<file path="src/rtl/layer_sequencer_if.sv">
// Control bundle between the top-level controller (master) and the layer
// sequencer (slave): run request, counts, DMA/filter completions and the
// sequencer's status pulses and indices.
interface layer_sequencer_if #(
    parameter int FILTER_W = 3,
    parameter int LAYER_W  = 3
);
    logic                start;
    logic [LAYER_W-1:0]  layersNumber;
    logic [FILTER_W-1:0] filtersNumber;
    logic                dmaFinish;
    logic                filterFinish;
    logic                loadConfig;
    logic                startFilterConv;
    logic                layerDone;
    logic                finish;
    logic                busy;
    logic [LAYER_W-1:0]  layerIndex;
    logic [FILTER_W-1:0] filterIndex;

    modport master (
        output start, layersNumber, filtersNumber, dmaFinish, filterFinish,
        input  loadConfig, startFilterConv, layerDone, finish, busy,
               layerIndex, filterIndex
    );

    modport slave (
        input  start, layersNumber, filtersNumber, dmaFinish, filterFinish,
        output loadConfig, startFilterConv, layerDone, finish, busy,
               layerIndex, filterIndex
    );
endinterface

</file>
<file path="src/rtl/layer_sequencer.sv">
// Multi-layer controller: for each layer request a configuration load, then
// pulse one start per filter and wait for its completion. Moore outputs only.
//
// Handshake: loadConfig is a level held for the whole LOAD state and the DMA
// answers with dmaFinish, which is honoured only in LOAD. startFilterConv is
// a one-cycle request and filterFinish, honoured only in CONV_WAIT, closes
// it. Completions seen in any other state are ignored.
module layer_sequencer #(
    parameter int FILTER_W = 3,
    parameter int LAYER_W  = 3
) (
    input  logic                    clk,
    input  logic                    resetState,
    layer_sequencer_if.slave        bus,
    output logic [2:0]              state_dbg
);

    typedef enum logic [2:0] {
        S_IDLE       = 3'd0,
        S_LOAD       = 3'd1,
        S_CONV_START = 3'd2,
        S_CONV_WAIT  = 3'd3,
        S_END_LAYER  = 3'd4,
        S_DONE       = 3'd5
    } state_t;

    state_t              state_q, state_d;
    logic [LAYER_W-1:0]  layer_total_q, layer_total_d;
    logic [LAYER_W-1:0]  layer_idx_q, layer_idx_d;
    logic [FILTER_W-1:0] filter_total_q, filter_total_d;
    logic [FILTER_W-1:0] filter_idx_q, filter_idx_d;

    // Last-index compares run against latched totals; the totals are
    // nonzero whenever these are consulted, so the minus one cannot wrap.
    logic last_filter;
    logic last_layer;
    assign last_filter = (filter_idx_q == filter_total_q - FILTER_W'(1));
    assign last_layer  = (layer_idx_q == layer_total_q - LAYER_W'(1));

    // State and counter registers with synchronous reset.
    always_ff @(posedge clk) begin
        if (resetState) begin
            state_q        <= S_IDLE;
            layer_total_q  <= '0;
            layer_idx_q    <= '0;
            filter_total_q <= '0;
            filter_idx_q   <= '0;
        end else begin
            state_q        <= state_d;
            layer_total_q  <= layer_total_d;
            layer_idx_q    <= layer_idx_d;
            filter_total_q <= filter_total_d;
            filter_idx_q   <= filter_idx_d;
        end
    end

    // Next state and counter updates.
    always_comb begin
        state_d        = state_q;
        layer_total_d  = layer_total_q;
        layer_idx_d    = layer_idx_q;
        filter_total_d = filter_total_q;
        filter_idx_d   = filter_idx_q;
        case (state_q)
            S_IDLE: begin
                if (bus.start) begin
                    layer_total_d = bus.layersNumber;
                    layer_idx_d   = '0;
                    state_d       = (bus.layersNumber == '0) ? S_DONE : S_LOAD;
                end
            end
            S_LOAD: begin
                if (bus.dmaFinish) begin
                    filter_total_d = bus.filtersNumber;
                    filter_idx_d   = '0;
                    state_d = (bus.filtersNumber == '0) ? S_END_LAYER : S_CONV_START;
                end
            end
            S_CONV_START: begin
                state_d = S_CONV_WAIT;
            end
            S_CONV_WAIT: begin
                if (bus.filterFinish) begin
                    if (last_filter) begin
                        state_d = S_END_LAYER;
                    end else begin
                        filter_idx_d = filter_idx_q + FILTER_W'(1);
                        state_d      = S_CONV_START;
                    end
                end
            end
            S_END_LAYER: begin
                if (last_layer) begin
                    state_d = S_DONE;
                end else begin
                    layer_idx_d = layer_idx_q + LAYER_W'(1);
                    state_d     = S_LOAD;
                end
            end
            S_DONE: begin
                if (!bus.start) begin
                    state_d = S_IDLE;
                end
            end
            default: begin
                state_d = S_IDLE;
            end
        endcase
    end

    // Outputs decoded purely from registered state and counters.
    always_comb begin
        bus.loadConfig      = (state_q == S_LOAD);
        bus.startFilterConv = (state_q == S_CONV_START);
        bus.layerDone       = (state_q == S_END_LAYER);
        bus.finish          = (state_q == S_DONE);
        bus.busy            = (state_q != S_IDLE);
        bus.layerIndex      = layer_idx_q;
        bus.filterIndex     = filter_idx_q;
        state_dbg           = state_q;
    end

endmodule

</file>
<file path="src/flat_wrapper.sv">
// flat-port wrapper written by rule: the top's interface ports become plain ports
module layer_sequencer_flat 
#(
    parameter int FILTER_W = 3,
    parameter int LAYER_W  = 3
)
  (clk, resetState, state_dbg, bus_start, bus_layersNumber, bus_filtersNumber, bus_dmaFinish, bus_filterFinish, bus_loadConfig, bus_startFilterConv, bus_layerDone, bus_finish, bus_busy, bus_layerIndex, bus_filterIndex);
  layer_sequencer_if #(.FILTER_W(FILTER_W), .LAYER_W(LAYER_W)) bus_i ();
  input  logic clk;
  input  logic resetState;
  output logic [2:0] state_dbg;
  input wire logic [$bits(bus_i.start)-1:0] bus_start;
  input wire logic [$bits(bus_i.layersNumber)-1:0] bus_layersNumber;
  input wire logic [$bits(bus_i.filtersNumber)-1:0] bus_filtersNumber;
  input wire logic [$bits(bus_i.dmaFinish)-1:0] bus_dmaFinish;
  input wire logic [$bits(bus_i.filterFinish)-1:0] bus_filterFinish;
  output wire logic [$bits(bus_i.loadConfig)-1:0] bus_loadConfig;
  output wire logic [$bits(bus_i.startFilterConv)-1:0] bus_startFilterConv;
  output wire logic [$bits(bus_i.layerDone)-1:0] bus_layerDone;
  output wire logic [$bits(bus_i.finish)-1:0] bus_finish;
  output wire logic [$bits(bus_i.busy)-1:0] bus_busy;
  output wire logic [$bits(bus_i.layerIndex)-1:0] bus_layerIndex;
  output wire logic [$bits(bus_i.filterIndex)-1:0] bus_filterIndex;
  assign bus_i.start = bus_start;
  assign bus_i.layersNumber = bus_layersNumber;
  assign bus_i.filtersNumber = bus_filtersNumber;
  assign bus_i.dmaFinish = bus_dmaFinish;
  assign bus_i.filterFinish = bus_filterFinish;
  assign bus_loadConfig = bus_i.loadConfig;
  assign bus_startFilterConv = bus_i.startFilterConv;
  assign bus_layerDone = bus_i.layerDone;
  assign bus_finish = bus_i.finish;
  assign bus_busy = bus_i.busy;
  assign bus_layerIndex = bus_i.layerIndex;
  assign bus_filterIndex = bus_i.filterIndex;
  layer_sequencer #(.FILTER_W(FILTER_W), .LAYER_W(LAYER_W)) u_core (.clk(clk), .resetState(resetState), .bus(bus_i), .state_dbg(state_dbg));
endmodule
</file>
<file path="config.mk">
export PLATFORM = asap7
export DESIGN_NAME = layer_sequencer_flat
export DESIGN_NICKNAME = d
export VERILOG_FILES = /design/src/rtl/layer_sequencer_if.sv /design/src/rtl/layer_sequencer.sv /design/src/flat_wrapper.sv
export SDC_FILE = /design/constraint.sdc
export NUM_CORES = 1
export LEC_CHECK = 0
export BUFFER_PORTS_ARGS = -buffer_cell BUFx4_ASAP7_75t_R
export CAP_MARGIN = 0
export CORE_UTILIZATION = 45
export CORNER = TC
export CTS_CLUSTER_DIAMETER = 8
export DETAILED_ROUTE_END_ITERATION = 10
export PLACE_DENSITY_LB_ADDON = 0.2
export REMOVE_ABC_BUFFERS = 1
export SLEW_MARGIN = 20
export SYNTH_ARGS = -nofsm -noshare
export SYNTH_HDL_FRONTEND = slang
export SYNTH_SLANG_ARGS = --single-unit
</file>
<file path="constraint.sdc">
# times in ps, capacitances in fF
create_clock -name clk -period 260 [get_ports clk]
set_input_delay 26 -clock clk [delete_from_list [all_inputs] [get_ports clk]]
set_output_delay 26 -clock clk [all_outputs]
set_load 1 [all_outputs]
</file>
==> results of run 1 <==
==> power by group <==
group	internal (mW)	switching, mW
clock network	0.0157	0.0223
logic	0.109	0.0850
registers	0.0935	0.0132
==> timing repair <==
item,4_1_cts,5_1_grt
hold buffers,0,0
setup buffers,1,0
endpoints found under the setup margin,1,1
pin swaps,1,2
cloned,0,0
==> layer usage <==
metal / wire [um] / up-vias / track usage
M5: 7 / 0 / 0.0152
M4: 23 / 10 / 0.0240
M2: 114 / 611 / 0.146
M3: 148 / 61 / 0.125
M6: 0 / 0 / 0
M1: - / 498 / -
M7: 0 / - / 0
==> worst max-delay path, delay by kind of cell, from the launching register on <==
family / cells / cell delay [ps]
buffers and inverters: 1 / 17
AOI/OAI and AO/OA: 3 / 94
DFF: 1 / 68
and+or+nand+nor: 2 / 72
==> flip-flops by register name (all words and copies together) (netlist names) <==
name / cells
u_core.bus.layerIndex: 3
u_core.layer_total_q: 3
u_core.state_dbg: 3
u_core.filter_total_q: 3
u_core.bus.filterIndex: 3
==> worst max path at each step <==
stage	slack, ps	to	from	depth (start not counted)
detailed placement	-0.02	u_core.bus.filterIndex[2]$_SDFFE_PP0P_	u_core.filter_total_q[2]$_SDFFE_PP0P_	6
floorplan	-0.2	u_core.bus.filterIndex[2]$_SDFFE_PP0P_	u_core.bus.filterIndex[2]$_SDFFE_PP0P_	6
global route	0.7	u_core.bus.filterIndex[2]$_SDFFE_PP0P_	u_core.filter_total_q[0]$_SDFFE_PP0P_	6
CTS	2	u_core.bus.filterIndex[2]$_SDFFE_PP0P_	u_core.filter_total_q[2]$_SDFFE_PP0P_	6
global placement	4	u_core.bus.filterIndex[2]$_SDFFE_PP0P_	u_core.bus.filterIndex[2]$_SDFFE_PP0P_	6
finish	9	u_core.bus.filterIndex[2]$_SDFFE_PP0P_	u_core.filter_total_q[0]$_SDFFE_PP0P_	6
==> cell families (layout without fill, tap and decap cells) <==
| kind of cell | Yosys count | count (layout) | synth area share |
|---|---|---|---|
| AND/OR/NAND/NOR | 44 | 44 | 0.281 |
| AO/OA/AOI/OAI | 33 | 33 | 0.272 |
| buffers and inverters | 27 | 65 | 0.103 |
| flip-flops | 15 | 15 | 0.309 |
| XOR/XNOR | 3 | 3 | 0.0350 |
==> area by class of cell <==
type                    count  area (um^2)  share of cell area
multi-input cells          80         8.33               0.439
flip-flops and latches     15         4.37               0.231
repair buffers             40         3.85               0.203
well taps                  40         1.17              0.0615
inverters                  21        0.962              0.0507
clock buffers               4        0.292              0.0154
==> cell usage after synthesis <==
cell type / n
XNOR2x1: 1
OR2x2: 2
BUFx4f: 1
AND3x1: 9
BUFx2: 4
OAI21x1: 1
DFFHQNx1: 15
XOR2x2: 1
AO21x1: 4
AO22x1: 2
AOI21x1: 3
AND4x2: 1
INVx1: 18
AO31x2: 1
NOR2x1: 4
AO221x2: 1
OR3x1: 7
OA211x2: 11
AO32x1: 2
OA21x2: 7
INVx2: 3
AO221x1: 1
AND2x2: 4
OR4x1: 5
XNOR2x2: 1
BUFx3: 1
NAND2x1: 11
OR5x1: 1
==> cells in the final DEF, fill, tap and decap left out <==
| master | instances |
|---|---|
| XOR2x2 | 1 |
| BUFx2 | 4 |
| NOR2x1 | 4 |
| NAND2x1 | 11 |
| BUFx4 | 24 |
| XNOR2x1 | 1 |
| AND4x2 | 1 |
| AO21x1 | 4 |
| AO31x2 | 1 |
| OR3x1 | 7 |
| AO22x1 | 2 |
| AO221x1 | 1 |
| OR2x2 | 2 |
| OR5x1 | 1 |
| OA211x2 | 11 |
| INVx1 | 18 |
| OR4x1 | 5 |
| AND2x2 | 4 |
| DFFHQNx1 | 15 |
| OA21x2 | 7 |
| BUFx3 | 16 |
| INVx2 | 3 |
| AND3x1 | 9 |
| XNOR2x2 | 1 |
| AO221x2 | 1 |
| AOI21x1 | 3 |
| AO32x1 | 2 |
| OAI21x1 | 1 |
==> stage by stage <==
stage | area (um^2) | total power [mW] | TNS (ps) | hold WS, ps | util
after global routing | 19.0 | 0.350 | 0 | 0.415 | 0.632
after global placement | 18.6 | 0.301 | 0 | 51.1 | 0.619
after detailed placement | 18.6 | 0.302 | -0.0166 | 51.6 | 0.619
final | 19.0 | 0.338 | 0 | 0.900 | 0.632
after floorplan | 13.7 | 0.231 | -0.195 | 20.7 | -
after CTS | 19.0 | 0.340 | 0 | 0.273 | 0.632
==> impl_results.md, run 1 <==
- Status: complete, no violations
- Nets: between 150 and 200
- Synth area leaders: DFFHQNx1, OA211x2, NAND2x1
- Hold WC Path Type: in2reg
- Worst EP arrival: 295 ps
- DP HPWL: 239 um
- IO Count: 25
- Reg2reg setup slack: 9 ps
- Placer's final routability congestion estimate: 0.484
- Max Root-Sink Buffers: 2
- Starting Density: 0.471
- Synth top area share: 0.309
- Pwr dens: 17800 mW/mm^2
- RSZ-0062 raised after global routing: false
- VDD IR-drop max: 8.33 mV
- Die ar.: 57.9 um^2
- Antenna Nets Post-Route: 0
- Crit-path cells: INVx1 -> OR5x1 -> OA21x2 -> AND4x2 -> OA211x2 -> AO221x2
- Setup violators final: 0
- Count of input and output buffers: 24
- Setup WS pre-CTS: -0.0166 ps
- Setup crit end kind: flop
- CTS tree: built
- Filler cell count: 179
- Hold Path Depth: 2
- WL/cell: 1.47 um
- Die Wd: between 7 and 8 um
- YS warnings: 1
- Final hold violations: 0
- Vias in the first global route: about 1200
- Worst skew pair latency: ~43 ps
- Num CTS Buffers: 3
- Setup CP Type: reg2reg
- Clock Skew: between 2 and 3 ps
- Post-Syn Area per Cell: 0.116 um^2
- Row count: 20
- Largest area contributor in the netlist: DFFHQNx1
- Global-route wire length before repair: 499 um
- Clk slew on worst S/H paths: 28 ps
- Root Driver: BUFx2
- Number of H-tree levels: 1
- Gr usage total: 0.0636
- Min-delay src: resetState
- DR pass1 iterations: 4
- Resize count post-CTS: 0
- Final min period: 251 ps
- Netlist cell types: 28
- Die Ht: 7.61 um
- Core area: roughly 30 um^2
- Critical path's slowest cell: DFFHQNx1
- Max Clock Freq: 3.98 GHz
- Share of cells above drive strength 1: 0.475
- Slew @ Worst Pin: 78.3 ps
- Drt drc: 0
- Drt total wl: 293 um
- #FFs+latches synth: 15
- Crit path launch type: flop
- Diode count: 0
- Max-slew violations: 0
- Synth Instances: 122
- Launching point of the worst reg2reg path: u_core.filter_total_q[0]$_SDFFE_PP0P_
- Register area share after synthesis: 0.309
- Cell Area, Synth: 14.2 um^2
- Register-to-Register Path Depth: 6
- DRT iter0 DRCs: 20
- Hold worst-path end: u_core.bus.layerIndex[0]$_SDFFE_PP0P_
- Fin worst setup slack: 8.52 ps
- CTS sink cnt: 15
- Post-route non-filler standard cell count: 200
- Worst r2r dst: u_core.bus.filterIndex[2]$_SDFFE_PP0P_
- Final period utilization: 0.967
- Via count: about 1200
- Largest net degree at the start of global routing: 14
- Worst-path fanout max: 6
- Max Cap Viol: 0
- Worst EP required: 303 ps
- P_leak: roughly 19 nW
- Grt ovf: 0
- Slowest stage delay, CP: between 60 and 70 ps
- Syn-to-layout area delta: 34.0%
- Relative slew slack: 0.755
- Placed Instances: 195
- Vias per std cell: 5.90
(Power assumes the default switching activity.)
==> run 2: changes to the inputs <==
--- a/config.mk
+++ b/config.mk
@@ -7,6 +7,7 @@
 export LEC_CHECK = 0
 export BUFFER_PORTS_ARGS = -buffer_cell BUFx4_ASAP7_75t_R
 export CAP_MARGIN = 0
+export CORE_ASPECT_RATIO = 1.1
 export CORE_UTILIZATION = 45
 export CORNER = TC
 export CTS_CLUSTER_DIAMETER = 8
==> constraint.sdc (replaced) <==
# times in ps, capacitances in fF
create_clock -name clk -period 260 [get_ports clk]
set_input_delay 52 -clock clk [delete_from_list [all_inputs] [get_ports clk]]
set_output_delay 52 -clock clk [all_outputs]
set_load 1 [all_outputs]
==> impl_results.md, run 2 (synthesis results as in run 1) <==
- Status: complete, no violations
- Most common cell after layout, fill and taps aside: BUFx4
- Syn-to-layout area delta: 39.5%
- Starting Density: 0.472
- Filler cell count: 183
- Slowest stage delay, CP: 68 ps
- Grt ovf: 0
- Setup crit end kind: flop
- Hold WC Path Type: in2reg
- Row count: 21
- Commonest cells after routing, fill and taps aside: BUFx4, BUFx3, INVx1
- Count of input and output buffers: 24
- Via count: 1254
- Die Ht: 7.88 um
- Worst-path fanout max: 6
- Relative slew slack: 0.751
- Setup violators final: 0
- Gr usage total: 0.0710
- Setup_tns: 0 ps
- Drt total wl: slightly above 300 um
- DRT iter0 DRCs: 28
- Max Root-Sink Buffers: 2
- Post-layout util: 0.658
- Share of cells above drive strength 1: 0.521
- Vias in the first global route: 1311
- WL/cell: 1.52 um
- Crit-path leading delay family: compound AO/OA/AOI/OAI gates
- Final min period: 254 ps
- Max Clock Freq: 3.94 GHz
- Worst EP arrival: 296 ps
- Nets: 175
- Die Wd: 7.35 um
- Clk slew on worst S/H paths: between 20 and 30 ps
- Pwr dens: 18200 mW/mm^2
- Drt drc: 0
- Crit path launch type: flop
- Diode count: 0
- Die ar.: 57.9 um^2
- Root Driver: BUFx2
- Placer's final routability congestion estimate: between 0.4 and 0.5
- Critical path's slowest cell: DFFHQNx1
- Number of H-tree levels: 1
- VDD IR-drop max: 7.21 mV
- Num CTS Buffers: 3
- Worst EP required: 303 ps
- Slew @ Worst Pin: 79.8 ps
- CTS sink cnt: 15
- Max-slew violations: 0
- Final period utilization: 0.976
- P_leak: around 20 nW
- Global-route wire length before repair: 524 um
- Setup CP Type: reg2reg
- Antenna Nets Post-Route: 0
- IO Count: 25
- Hold_ws: 26.5 ps
- Reg area: 4.39 um^2
- CTS Hold Bufs: 0
- DP HPWL: 243 um
- Largest net degree at the start of global routing: 14
- CP bufs+invs: 1
- Area occupied by multi-input gates: 8.68 um^2
- Vias per std cell: 6.12
- Worst skew pair latency: 43 ps
- CTS tree: built
- DR pass1 iterations: 2
- Final hold violations: 0
- Max Cap Viol: 0
- RSZ-0062 raised after global routing: false
- Clock Skew: 2.85 ps
- Reg2reg setup slack: 6 ps
- Crit-path cells: INVx1 -> OR5x1 -> OA21x2 -> AND4x2 -> OA211x2 -> AO221x2
- Core area: roughly 30 um^2
-- run 2: cell count changes in the layout (fill, tap and decap cells not counted), sizes merged --
cell	change
BUF	+3
-- run 2: power by group --
group / switching, mW / total, mW / internal (mW)
logic: 0.0926 / 0.214 / 0.122
clock network: 0.0219 / 0.0375 / 0.0157
registers: 0.0131 / 0.107 / 0.0936
-- run 2: stage by stage --
step                cell area (um^2)  worst slack, ps  cells  power (mW)
finish                          19.8             6.36    205       0.359
CTS                             19.3             1.39    204       0.348
detailed placement              18.6            0.438    196       0.302
floorplan                       13.7           -0.195    116       0.231
global placement                18.6             3.38    196       0.301
global route                    19.8            0.183    205       0.371
-- run 2: repair_timing --
| item | CTS | global route |
|---|---|---|
| pin swaps | 1 | 3 |
| setup buffers | 4 | 1 |
| endpoints found under the setup margin | 3 | 4 |
| gates resized for setup | 2 | 7 |
-- run 2: worst paths after layout --
path	from	to	cells past startpoint
max	u_core.filter_total_q[0]$_SDFFE_PP0P_	u_core.bus.filterIndex[2]$_SDFFE_PP0P_	6
min	resetState	u_core.bus.layerIndex[0]$_SDFFE_PP0P_	2
max reg2reg	u_core.filter_total_q[0]$_SDFFE_PP0P_	u_core.bus.filterIndex[2]$_SDFFE_PP0P_	6
min reg2reg	u_core.bus.layerIndex[2]$_SDFFE_PP0P_	u_core.bus.layerIndex[2]$_SDFFE_PP0P_	2
-- run 2: layer usage --
| metal | wire length (um) | GRT usage |
|---|---|---|
| M5 | 10 | 0.0264 |
| M6 | 0 | 0 |
| M4 | 33 | 0.0286 |
| M2 | 109 | 0.137 |
| M3 | 158 | 0.154 |
| M7 | 0 | 0 |
-- run 2: cell type report --
cell class,instances,area share
multi-input combinational,80,0.439
sequential,15,0.222
timing repair buffer,43,0.212
tap,42,0.0620
inverter,21,0.0502
clock buffer,4,0.0148
